`config.mk`:
```
export PLATFORM = asap7
export DESIGN_NAME = ccff_loader
export DESIGN_NICKNAME = d
export VERILOG_FILES = /design/src/rtl/ccff_pkg.sv /design/src/rtl/ccff_serializer.sv /design/src/rtl/ccff_loader.sv
export SDC_FILE = /design/constraint.sdc
export NUM_CORES = 1
export LEC_CHECK = 0
export BUFFER_PORTS_ARGS = -buffer_cell BUFx2_ASAP7_75t_R
export CORE_UTILIZATION = 51
export CORNER = TC
export CTS_CLUSTER_SIZE = 28
export DETAILED_ROUTE_END_ITERATION = 8
export PLACE_DENSITY = 0.74
export SLEW_MARGIN = 10
export SYNTH_ARGS = -nofsm -noshare
export SYNTH_HDL_FRONTEND = slang
export SYNTH_SLANG_ARGS = --single-unit
```
`constraint.sdc`:
```
# times in ps, capacitances in fF
create_clock -name prog_clk -period 240 [get_ports prog_clk]
set_clock_uncertainty 20 [all_clocks]
set_input_delay 24 -clock prog_clk [delete_from_list [all_inputs] [get_ports prog_clk]]
set_output_delay 24 -clock prog_clk [all_outputs]
set_load 3 [all_outputs]
```
`src/rtl/ccff_pkg.sv`:
```
// Shared types and helpers for the configuration-chain loader.
package ccff_pkg;

    // Session phases of the loader.
    typedef enum logic [1:0] {
        ST_IDLE   = 2'd0,
        ST_LOAD   = 2'd1,
        ST_VERIFY = 2'd2,
        ST_DONE   = 2'd3
    } ccff_state_t;

    // Number of stream words needed to cover one pass over the chain.
    function automatic int ccff_words_per_pass(input int chain_len, input int word_w);
        return (chain_len + word_w - 1) / word_w;
    endfunction

endpackage

```
`src/rtl/ccff_serializer.sv`:
```
// One-word shift register with a valid/ready front end. A word is loaded
// together with the number of its upper bits that are meaningful; bits are
// presented MSB-first, one per cycle, with no stall once loaded.
module ccff_serializer
    import ccff_pkg::*;
#(
    parameter int WORD_W = 8,
    parameter int BIT_W  = $clog2(WORD_W + 1)
) (
    input  logic              clk,
    input  logic              rst_n,
    input  logic              load_ok_i,    // the session still needs words
    input  logic [WORD_W-1:0] s_data_i,
    input  logic              s_valid_i,
    input  logic [BIT_W-1:0]  load_bits_i,  // meaningful bits of the next word
    output logic              s_ready_o,
    output logic              accept_o,
    output logic              bit_o,        // serial bit, registered
    output logic              bit_vld_o,    // bit_o is being shifted this cycle
    output logic              bit_last_o    // this is the word's final bit
);

    logic [WORD_W-1:0] word_q, word_d;
    logic [BIT_W-1:0]  cnt_q, cnt_d;
    logic              vld_q, vld_d;
    logic              last;

    assign last      = vld_q && (cnt_q == BIT_W'(1));
    // Accepting while the last bit leaves keeps the stream gap-free.
    assign s_ready_o = load_ok_i && (!vld_q || last);
    assign accept_o  = s_ready_o && s_valid_i;

    assign bit_o      = word_q[WORD_W-1];
    assign bit_vld_o  = vld_q;
    assign bit_last_o = last;

    // Next word/count: load on handshake, otherwise shift out one bit.
    always_comb begin
        // NOTE: every always_comb output gets a default first so no path can infer a latch.
        word_d = word_q;
        cnt_d  = cnt_q;
        if (accept_o) begin
            word_d = s_data_i;
            cnt_d  = load_bits_i;
        end else if (last) begin
            // Discarded low bits are cleared so the head idles at 0.
            word_d = '0;
            cnt_d  = '0;
        end else if (vld_q) begin
            word_d = word_q << 1;
            cnt_d  = cnt_q - BIT_W'(1);
        end
        vld_d = (cnt_d != '0);
    end

    // Word register, bit counter and registered bit-valid flag.
    always_ff @(posedge clk or negedge rst_n) begin
        // NOTE: the word register is reset too; it drives a chip-level output that must read 0 in reset.
        if (!rst_n) begin
            word_q <= '0;
            cnt_q  <= '0;
            vld_q  <= 1'b0;
        end else begin
            // NOTE: state is updated with non-blocking assignments so all flops see pre-edge values.
            word_q <= word_d;
            cnt_q  <= cnt_d;
            vld_q  <= vld_d;
        end
    end

endmodule

```
`src/rtl/ccff_loader.sv`:
```
// Configuration-chain loader: streams bitstream words MSB-first into the
// chain head, gates chain shifting, and optionally replays the bitstream
// while checking that the chain tail echoes the first pass.
module ccff_loader
    import ccff_pkg::*;
#(
    parameter int CHAIN_LEN = 8,
    parameter int WORD_W    = 8,
    parameter int CNT_W     = $clog2(CHAIN_LEN + 1)
) (
    input  logic              prog_clk,
    input  logic              prog_rst_n,
    input  logic              start,
    input  logic              verify,
    input  logic [WORD_W-1:0] s_data,
    input  logic              s_valid,
    output logic              s_ready,
    output logic              ccff_head,
    input  logic              ccff_tail,
    output logic              prog_clk_en,
    output logic              busy,
    output logic              done,
    output logic              error,
    output logic [CNT_W-1:0]  err_idx
);

    localparam int WPP   = ccff_words_per_pass(CHAIN_LEN, WORD_W);
    localparam int WC_W  = $clog2(WPP + 1);
    localparam int REM   = CHAIN_LEN % WORD_W;
    localparam int BIT_W = $clog2(WORD_W + 1);

    localparam logic [BIT_W-1:0] FULL_BITS = BIT_W'(WORD_W);
    localparam logic [BIT_W-1:0] TAIL_BITS = (REM != 0) ? BIT_W'(REM) : BIT_W'(WORD_W);
    localparam logic [CNT_W-1:0] LAST_IDX  = CNT_W'(CHAIN_LEN - 1);
    localparam logic [WC_W-1:0]  WPP_CNT   = WC_W'(WPP);

    ccff_state_t       state_q, state_d;
    logic              verify_q, verify_d;
    logic              pend_q, pend_d;      // a second pass of words is still to be accepted
    logic [WC_W-1:0]   words_q, words_d;    // words left to accept in the current pass
    logic [CNT_W-1:0]  pass_q, pass_d;      // bit index within the pass being shifted
    logic              error_q, error_d;
    logic [CNT_W-1:0]  err_idx_q, err_idx_d;

    logic              active;
    logic              load_ok;
    logic [BIT_W-1:0]  load_bits;
    logic              accept;
    logic              ser_bit;
    logic              ser_vld;
    logic              ser_last;
    logic              pass_end;

    assign active    = (state_q == ST_LOAD) || (state_q == ST_VERIFY);
    assign load_ok   = active && (words_q != '0);
    assign load_bits = (words_q == WC_W'(1)) ? TAIL_BITS : FULL_BITS;
    // Words never straddle passes, so a pass always ends on a word's last bit.
    assign pass_end  = ser_last && (pass_q == LAST_IDX);

    ccff_serializer #(
        .WORD_W (WORD_W),
        .BIT_W  (BIT_W)
    ) u_ser (
        .clk         (prog_clk),
        .rst_n       (prog_rst_n),
        .load_ok_i   (load_ok),
        .s_data_i    (s_data),
        .s_valid_i   (s_valid),
        .load_bits_i (load_bits),
        .s_ready_o   (s_ready),
        .accept_o    (accept),
        .bit_o       (ser_bit),
        .bit_vld_o   (ser_vld),
        .bit_last_o  (ser_last)
    );

    // Session state sequencing.
    always_comb begin
        state_d = state_q;
        unique case (state_q)
            ST_IDLE:   if (start) state_d = ST_LOAD;
            ST_LOAD:   if (pass_end) state_d = verify_q ? ST_VERIFY : ST_DONE;
            ST_VERIFY: if (pass_end) state_d = ST_DONE;
            ST_DONE:   state_d = ST_IDLE;
            default:   state_d = ST_IDLE;
        endcase
    end

    // Pass bookkeeping and verify comparator.
    always_comb begin
        verify_d  = verify_q;
        pend_d    = pend_q;
        words_d   = words_q;
        pass_d    = pass_q;
        error_d   = error_q;
        err_idx_d = err_idx_q;
        if ((state_q == ST_IDLE) && start) begin
            verify_d  = verify;
            pend_d    = verify;
            words_d   = WPP_CNT;
            pass_d    = '0;
            error_d   = 1'b0;
            err_idx_d = '0;
        end else begin
            if (accept) begin
                if ((words_q == WC_W'(1)) && pend_q) begin
                    words_d = WPP_CNT;
                    pend_d  = 1'b0;
                end else begin
                    words_d = words_q - WC_W'(1);
                end
            end
            if (ser_vld) begin
                pass_d = pass_end ? '0 : pass_q + CNT_W'(1);
            end
            // Only the first mismatch of a session records its index.
            if ((state_q == ST_VERIFY) && ser_vld && (ccff_tail != ser_bit) && !error_q) begin
                error_d   = 1'b1;
                err_idx_d = pass_q;
            end
        end
    end

    // State register.
    always_ff @(posedge prog_clk or negedge prog_rst_n) begin
        if (!prog_rst_n) begin
            state_q <= ST_IDLE;
        end else begin
            state_q <= state_d;
        end
    end

    // Pass counters and verify status registers.
    always_ff @(posedge prog_clk or negedge prog_rst_n) begin
        if (!prog_rst_n) begin
            verify_q  <= 1'b0;
            pend_q    <= 1'b0;
            words_q   <= '0;
            pass_q    <= '0;
            error_q   <= 1'b0;
            err_idx_q <= '0;
        end else begin
            verify_q  <= verify_d;
            pend_q    <= pend_d;
            words_q   <= words_d;
            pass_q    <= pass_d;
            error_q   <= error_d;
            err_idx_q <= err_idx_d;
        end
    end

    assign ccff_head   = ser_bit;
    assign prog_clk_en = ser_vld;
    assign busy        = (state_q != ST_IDLE);
    assign done        = (state_q == ST_DONE);
    assign error       = error_q;
    assign err_idx     = err_idx_q;

endmodule
```
==> results of run 1 <==
## how the worst max path moves through the flow
| stage | startpoint | end | slack [ps] | depth (start not counted) |
|---|---|---|---|---|
| 2_1_floorplan | pass_q[0] | state_q[0] | -5 | 4 |
| 3_3_place_gp | u_ser.cnt_q[3] | u_ser.word_q[1] | 4 | 4 |
| 3_5_place_dp | u_ser.cnt_q[3] | u_ser.word_q[1] | -3 | 4 |
| 4_1_cts | u_ser.cnt_q[1] | s_ready | -23 | 4 |
| 5_1_grt | u_ser.cnt_q[3] | s_ready | -31 | 4 |
| 6_report | u_ser.cnt_q[3] | s_ready | -25 | 4 |
## kinds of logic (layout without fill, tap and decap cells)
kind of cell,count (synthesis),after routing,synth area share [%]
AND/OR/NAND/NOR,51,51,23.3
flip-flops,27,27,50.6
buffers and inverters,26,102,6.85
AO/OA/AOI/OAI,24,24,14.1
XOR/XNOR,6,6,4.83
other,1,27,0.216
## where the power goes
part	internal [µW]	switching (µW)
combinational	217	177
clock	17.1	37.7
sequential	190	36.2
## worst register-to-register path: cells and delay by family, from the launching register on
family / cells / stage delay, ps
flops: 1 / 68
simple gates: 3 / 102
compound gates: 1 / 37
buf+inv: 1 / 24
## layout make-up
cell class              count  area, µm²  share of cell area, %
well taps                  46       1.34                   4.53
flip-flops and latches     27       10.2                   34.6
multi-input cells          81       9.11                   30.8
tie cells                  27       1.18                   3.99
clock buffers               4      0.292                  0.986
repair buffers             77       6.43                   21.7
inverters                  21      0.991                   3.35
## state kept, by name (all words and copies together), names as in the netlist
name             flops
err_idx              4
error                1
pass_q               4
pend_q               1
state_q              2
u_ser.bit_vld_o      1
u_ser.cnt_q          4
u_ser.word_q         8
verify_q             1
words_q              1
## through the flow
stage	setup WS, ps	setup TNS [ps]	instances	cell area (µm²)
after floorplan	-4.94	-24.1	161	21.4
final	-24.7	-55.4	283	29.6
after global placement	3.97	0	241	25.3
after detailed placement	-2.65	-7.14	241	25.3
after global routing	-30.7	-110	283	29.6
after CTS	-23.1	-37.7	277	28.6
## cells in the final DEF, fill, tap and decap left out, types with 2 or more instances in the layout
cell type    synthesis  routed
AO221x1              6       6
NAND2x1              8       5
AND2x2               5       4
OR3x1                5       5
OAI21x1              5       5
XNOR2x2              4       4
BUFx6f               0       5
OA21x2               3       3
DFFASRHQNx1         27      27
AND3x2               0       2
OR2x2                3       3
TIEHIx1              1      27
BUFx2                1      47
AND4x1               2       2
AND2x4               1       2
NOR2x1              11      11
INVx1               20      19
BUFx3                3      28
AND3x1              11       8
AO21x1               4       3
NAND2x2              0       3
OA211x2              2       2
## what timing repair did
item,CTS,global route
setup buffers,8,6
pin swaps,9,6
gates cloned,0,0
endpoints found under the hold margin,38,0
hold buffers,24,0
endpoints found under the setup margin,16,21
resized for setup,11,13
## metal layers
metal	track usage [%]	vias to the layer above	routed length, µm
M2	17.1	879	145
M3	18.3	97	232
M4	2.07	18	42
M5	2.31	0	15
M7	0	-	0
M6	0	0	0
M1	-	625	-
==> flow_metrics.py, run 1 <==
metrics = {
    "global_routing": {
        "grt_max_degree": 28,
        "grt_overflow": 0,
        "grt_pass1_wl_um": 713,
        "grt_pass1_vias": 1621,
        "track_usage_pct": 8.19,
    },
    "routing": {
        "wl_per_cell_um": 1.54,
        "drt-total-wl_um": 435,
        "drt_iter0_drc": 33,
        "drtAntennaViolNets": 0,
        "route.detailed.drc": 0,
        "via_per_inst": 5.72,
        "via_count": 1619,
        "drt_first_pass_iters": 3,
    },
    "clock_network": {
        "cts_tree": "built",
        "clock_latency_ps": 50,
        "cts_buffer_depth": 2,
        "cts_root_buffer": "BUFx2",
        "clkTransAtPathRegs_ps": 43,
        "htreeDepth": 1,
        "clock-sinks": 27,
        "cts_buffers": 3,
    },
    "worst_setup_path": {
        "critPathRequiredTime_ps": 196,
        "path_buf_inv": 1,
        "worstPathCellList": "AND3x2 -> AO21x2 -> AND3x1 -> BUFx3",
        "rr_worst_depth": 5,
        "r2r-end": "state_q[0]",
        "r2r_slack_ps": -13,
        "critPathMaxStageDelay_ps": 69,
        "crit_type": "flip-flop to output port",
        "arrival_ps": 221,
        "crit_path_start_kind": "flip-flop",
        "cp-end-kind": "output port",
        "cp_slowest_cell": "DFFASRHQNx1",
        "crit_fanout": 2,
        "r2r-start": "u_ser.bit_vld_o",
        "critical_path.top_delay_family": "flip-flops",
    },
    "yosys": {
        "synth.most_common_cell": "DFFASRHQNx1",
        "seq_area_frac_synth_pct": 50.6,
        "ys.flop_type": "DFFASRHQNx1",
        "syn_area_um2": 20.2,
        "synth_top_area_cell": "DFFASRHQNx1",
        "ys_warn_count": 1,
        "synth_seq_cells": 27,
        "synth_cell_types": 32,
        "async_flop_share_pct": 100,
        "syn_inst": 135,
        "yosysTopAreaCellShare_pct": 50.6,
        "synth_commonest_cells": "DFFASRHQNx1 (27), INVx1 (20), AND3x1 (11), NOR2x1 (11), NAND2x1 (8)",
        "syn_area_per_cell_um2": 0.150,
        "synthTopCellsByArea": "DFFASRHQNx1 (51%), AND3x1 (4.8%), NOR2x1 (4.8%)",
    },
    "final_layout": {
        "diodes": 0,
        "area_growth_pct": 46.4,
        "final_util_pct": 76.0,
        "fillCellCount": 189,
        "drive_above_1_share_pct": 46.8,
        "fin_nets": 252,
    },
    "sta": {
        "tightestPinTransition_ps": 122,
        "rsz0062_at_grt": "true",
        "finalCriticalPeriod_ps": 265,
        "setup_viol": 8,
        "hold_violations": 0,
        "max_freq_ghz": 3.78,
        "slew_violations": 0,
        "whs_ps": 1.81,
        "fin_crit_sh_pct": 110,
        "setup_ws_ps": -24.7,
        "slew_headroom_pct": 62.0,
    },
    "outcome": {
        "status": "finished, violations left",
        "violations": "negative setup slack",
    },
    "floorplanning": {
        "rows": 23,
        "die_x_um": 8.29,
        "die_h_um": 8.29,
        "initial_core_util_pct": 51.9,
        "dieArea_um2": 68.8,
        "coreArea_um2": 38.9,
        "ioPinCount": 24,
    },
    "power_and_ir_drop": {
        "totalPowerFinal_uw": 675,
        "max-vdd-ir-drop_uv": 6860,
        "pwr_density_cell_nw_per_um2": 22800,
        "power_leakage_uw": 0.0238,
    },
    "min_path": {
        "min_path_cells": 4,
        "holdPathEnd": "verify_q",
        "hold_class": "primary input to flip-flop",
        "worstHoldStart": "verify",
    },
    "run": {
        "drv_cap": 0,
    },
    "placed_design": {
        "gp_congestion": 0.473,
        "port_buffers": 23,
        "hpwl_um": 301,
    },
}
(Power assumes the default switching activity.)
==> run 2: changes to the inputs <==
CAP_MARGIN = 20   (was unset)
CORE_UTILIZATION = 56   (was 51)
PLACE_DENSITY = 0.77   (was 0.74)
REMOVE_ABC_BUFFERS = 1   (was unset)
clock period = 270 ps   (was 240 ps; I/O delays follow)
==> run 2 against run 1 <==
Net effect:
- critical path depth did not move
- sequential share of layout area rose by 2.5 points
- the flow still finishes with violations (negative setup slack)
- total power decreased by 16%
- global-route usage down 0.48 points
- die area shrank 6.8%
- setup slack improved by 23 ps
- cell count down 6.0%
- design area is 6.8% lower
- non-clock buffer count down 13
- routed wire length decreased by 9.7%
==> flow_metrics.py, run 2 (same netlist as run 1, synthesis figures left out) <==
metrics = {
    "sta": {
        "setup_viol": 1,
        "slew_headroom_pct": 64.1,
        "max_freq_ghz": 3.67,
        "tightestPinTransition_ps": 115,
        "slew_violations": 0,
        "tns_ps": -2.14,
        "finalCriticalPeriod_ps": 272,
        "rsz0062_at_grt": "true",
        "hold_violations": 0,
        "fin_crit_sh_pct": 101,
        "setup_ws_ps": -2.14,
        "whs_ps": 4.29,
    },
    "clock_network": {
        "cts_buffers": 3,
        "cts_root_buffer": "BUFx2",
        "clkTransAtPathRegs_ps": 45,
        "cts_buffer_depth": 2,
        "htreeDepth": 1,
        "cts_tree": "built",
        "clock_latency_ps": 51,
        "clock-sinks": 27,
    },
    "final_layout": {
        "diodes": 0,
        "area_growth_pct": 36.4,
        "largest_register_ffs": 8,
        "largest-register": "u_ser.word_q",
        "final_common_cell": "BUFx2",
        "final_area_um2": 27.6,
        "final_cell_mix": "BUFx2 (48), DFFASRHQNx1 (27), TIEHIx1 (27)",
        "drive_above_1_share_pct": 40.6,
        "layoutNonFillerInstCount": 266,
        "fin_nets": 239,
    },
    "worst_setup_path": {
        "cp_slowest_cell": "DFFASRHQNx1",
        "critPathMaxStageDelay_ps": 70,
        "crit_type": "flip-flop to output port",
        "critPathRequiredTime_ps": 223,
        "worstPathCellList": "AND3x1 -> AO21x2 -> AND3x1 -> BUFx3",
        "crit_fanout": 2,
        "crit_path_start_kind": "flip-flop",
        "crit_path_frequent_cell": "AND3x1",
        "cp-end-kind": "output port",
        "arrival_ps": 225,
        "r2r_slack_ps": 10,
    },
    "placed_design": {
        "port_buffers": 23,
        "hpwl_um": 262,
        "gp_congestion": 0.500,
        "place_area_um2": 24.5,
        "dp.cells": 229,
    },
    "power_and_ir_drop": {
        "max-vdd-ir-drop_uv": 6080,
        "pwr_density_cell_nw_per_um2": 20600,
        "power_leakage_uw": 0.0201,
    },
    "floorplanning": {
        "die_h_um": 8.01,
        "die_x_um": 8.01,
        "rows": 21,
        "dieArea_um2": 64.1,
        "initial_core_util_pct": 60.0,
        "coreArea_um2": 33.7,
        "ioPinCount": 24,
    },
    "global_routing": {
        "grt_overflow": 0,
        "grt_max_degree": 28,
        "grt_pass1_vias": 1451,
        "grt_pass1_wl_um": 649,
        "track_usage_pct": 7.71,
    },
    "routing": {
        "wl_per_cell_um": 1.48,
        "drt_iter0_drc": 23,
        "drtAntennaViolNets": 0,
        "via_per_inst": 5.87,
        "drt_first_pass_iters": 3,
        "via_count": 1561,
        "route.detailed.drc": 0,
        "drt-total-wl_um": 393,
    },
    "run": {
        "drv_cap": 0,
    },
    "min_path": {
        "hold_class": "primary input to flip-flop",
    },
    "outcome": {
        "violations": "negative setup slack",
        "status": "finished, violations left",
    },
}
## run 2: worst paths after layout
kind,depth (start not counted),from,end
hold reg to reg,1,pend_q,words_q
min in group asynchronous,4,prog_rst_n,err_idx[1]
max in group asynchronous,4,prog_rst_n,words_q
setup / recovery,4,u_ser.cnt_q[1],s_ready
setup reg to reg,6,u_ser.cnt_q[1],state_q[0]
hold / removal,4,verify,verify_q
## run 2: power by group
group	switching, µW	internal (µW)
Sequential	32.8	169
Combinational	142	163
Clock	34.4	27.1
Total	210	358
## run 2: worst max-delay path, delay by kind of cell (launching register included)
family	cells	cell delay, ps
AOI/OAI and AO/OA	1	24
buffers and inverters	1	21
DFF	1	70
and+or+nand+nor	2	58
## run 2: area by class of cell
class | instances | area (µm²)
repair buffers | 64 | 5.00
well taps | 42 | 1.22
tie cells | 27 | 1.18
multi-input cells | 81 | 8.56
fillers | 175 | 6.11
flip-flops and latches | 27 | 10.2
clock buffers | 4 | 0.423
inverters | 21 | 0.948
## run 2: through the flow
step                      util [%]  setup WS, ps  power [µW]
final                         81.9         -2.14         568
after global routing          81.9         -9.59         587
after CTS                     81.3         0.980         559
after detailed placement      72.7          26.0         467
after global placement        72.7          26.5         464
after floorplan                  -         -8.39         407
## run 2: per-layer routing
layer	vias up	track usage (%)	routed length [µm]	share of wire (%)
M1	598	-	-	-
M2	835	16.7	134	34
M3	109	16.3	204	52
M4	19	1.95	36	9.2
M5	0	2.76	17	4.3
M6	0	0	0	0
M7	-	0	0	0
## run 2: repair_timing
action / in CTS / in global routing
pin swaps: 2 / 0
resized for setup: 3 / 1
endpoints found under the hold margin: 38 / 0
setup buffers: 8 / 2
hold buffers: 23 / 0
endpoints found under the setup margin: 1 / 1
==> run 3: changes to the inputs <==
--- a/constraint.sdc
+++ b/constraint.sdc
@@ -5,2 +5,2 @@
 set_output_delay 27 -clock prog_clk [all_outputs]
-set_load 3 [all_outputs]
+set_load 5 [all_outputs]
==> run 3 against run 2 <==
Net effect:
- clock power decreased by 21%
- combinational power increased by 7.5%
- worst hold slack improved by 0.58 ps
- register-to-register slack got worse by 6 ps
- the flow still finishes with violations (negative setup slack)
- setup slack got worse by 0.87 ps
- first-iteration DRC count increased by 52%
- critical path type unchanged
==> flow_metrics.py, run 3 (same netlist as run 1, synthesis figures left out) <==
metrics = {
    "outcome": {
        "status": "finished, violations left",
        "violations": "negative setup slack",
    },
    "sta": {
        "rsz0062_at_grt": "true",
        "setup_viol": 1,
        "tns_ps": -3.01,
        "fin_crit_sh_pct": 101,
        "slew_headroom_pct": 64.3,
        "setup_ws_ps": -3.01,
        "max_freq_ghz": 3.66,
        "tightestPinTransition_ps": 114,
        "finalCriticalPeriod_ps": 273,
        "slew_violations": 0,
        "hold_violations": 0,
    },
    "worst_setup_path": {
        "r2r-start": "u_ser.bit_vld_o",
        "critPathRequiredTime_ps": 223,
        "critPathMaxStageDelay_ps": 69,
        "r2r_slack_ps": 4,
        "critical_path.top_delay_family": "flip-flops",
        "cp-end-kind": "output port",
        "cp_slowest_cell": "DFFASRHQNx1",
        "arrival_ps": 226,
        "r2r-end": "state_q[0]",
        "worstPathCellList": "AND3x2 -> AO21x2 -> AND3x1 -> BUFx3",
        "crit_type": "flip-flop to output port",
        "crit_fanout": 2,
        "path_buf_inv": 1,
        "rr_worst_depth": 6,
        "crit_path_start_kind": "flip-flop",
    },
    "routing": {
        "wl_m3_um": 213,
        "drtAntennaViolNets": 0,
        "drt_iter0_drc": 35,
        "wl_m2_um": 134,
        "drt-total-wl_um": 401,
        "drt_first_pass_iters": 2,
        "top_layer_used": "M5",
        "via_count": 1565,
        "via_per_inst": 5.82,
        "wl_m4_um": 33,
        "route.detailed.drc": 0,
        "wl_per_cell_um": 1.49,
    },
    "power_and_ir_drop": {
        "totalPowerFinal_uw": 579,
        "pwr_density_cell_nw_per_um2": 20900,
        "power_leakage_uw": 0.0202,
        "max-vdd-ir-drop_uv": 6510,
    },
    "floorplanning": {
        "dieArea_um2": 64.1,
        "die_x_um": 8.01,
        "die_h_um": 8.01,
        "initial_core_util_pct": 60.0,
        "coreArea_um2": 33.7,
        "rows": 21,
        "ioPinCount": 24,
    },
    "clock_network": {
        "cts_buffers": 3,
        "htreeDepth": 1,
        "clock_latency_ps": 50,
        "cts_tree": "built",
        "clkTransAtPathRegs_ps": 44,
        "cts_root_buffer": "BUFx2",
        "clock-sinks": 27,
        "cts_buffer_depth": 2,
    },
    "min_path": {
        "holdPathEnd": "verify_q",
        "hold_class": "primary input to flip-flop",
        "min_path_cells": 4,
        "worstHoldStart": "verify",
    },
    "final_layout": {
        "layoutNonFillerInstCount": 269,
        "diodes": 0,
        "largest_register_ffs": 8,
        "final_common_cell": "BUFx2",
        "area_growth_pct": 37.2,
        "fillCellCount": 157,
        "final_cell_mix": "BUFx2 (49), DFFASRHQNx1 (27), TIEHIx1 (27)",
        "fin_nets": 242,
        "drive_above_1_share_pct": 41.9,
        "largest-register": "u_ser.word_q",
    },
    "placed_design": {
        "port_buffers": 23,
        "gp_congestion": 0.502,
        "hpwl_um": 278,
        "pre_cts_ws_ps": 24.9,
        "dp.cells": 229,
    },
    "global_routing": {
        "grt_overflow": 0,
        "track_usage_pct": 7.60,
        "grt_max_degree": 28,
        "grt_pass1_wl_um": 647,
        "grt_pass1_vias": 1461,
    },
    "run": {
        "drv_cap": 0,
    },
}
[run 3: changes by cell type in the layout (fill, tap and decap cells not counted), sizes merged]
| cell | delta |
|---|---|
| BUF | +3 |
[run 3: worst register-to-register path: cells and delay by family (launching register included)]
| kind | cells | stage delay [ps] |
|---|---|---|
| buffers and inverters | 2 | 47 |
| AO/OA/AOI/OAI | 1 | 27 |
| AND/OR/NAND/NOR | 3 | 84 |
| flip-flops | 1 | 73 |
[run 3: area by class of cell]
type / count / area (µm²) / area share, %
Timing Repair Buffer: 67 / 5.26 / 19.0
Sequential cell: 27 / 10.2 / 36.9
Multi-Input combinational cell: 81 / 8.57 / 30.9
Tie cell: 27 / 1.18 / 4.26
Tap cell: 42 / 1.22 / 4.42
Inverter: 21 / 0.948 / 3.42
Clock buffer: 4 / 0.292 / 1.05
[run 3: routing by layer]
| layer | up-vias | GRT usage, % |
|---|---|---|
| M1 | 605 | - |
| M2 | 847 | 16.3 |
| M3 | 94 | 16.5 |
| M4 | 19 | 1.51 |
| M5 | 0 | 2.70 |
| M6 | 0 | 0 |
| M7 | - | 0 |
[run 3: what timing repair did]
item,CTS,global route
hold buffers,23,0
endpoints found under the hold margin,38,0
pin swaps,2,4
setup buffers,7,6
resized for setup,4,2
setup endpoints to repair,1,2
[run 3: report_power, final]
group	internal (µW)	switching, µW	leakage, µW
logic	173	155	0.0155
clock network	15.2	33.6	0.000273
registers	169	34.1	0.00442
total	356	223	0.0202
[run 3: worst max path at each step]
stage               cells after the start    endpoint             from  slack (ps)
finish                                  4     s_ready   u_ser.cnt_q[2]          -3
global route                            4     s_ready   u_ser.cnt_q[0]         -10
CTS                                     4     s_ready   u_ser.cnt_q[0]          -2
detailed placement                      4  state_q[0]  u_ser.bit_vld_o          25
global placement                        4  state_q[0]  u_ser.bit_vld_o          26
floorplan                               4  state_q[0]  u_ser.bit_vld_o          -8
[run 3: stage by stage]
step	hold slack [ps]	instance area [µm²]	util (%)
after floorplan	-14.2	20.9	-
after global placement	28.9	24.5	72.7
after detailed placement	29.8	24.5	72.7
after CTS	4.15	27.1	80.6
after global routing	2.50	27.7	82.3
final	4.87	27.7	82.3
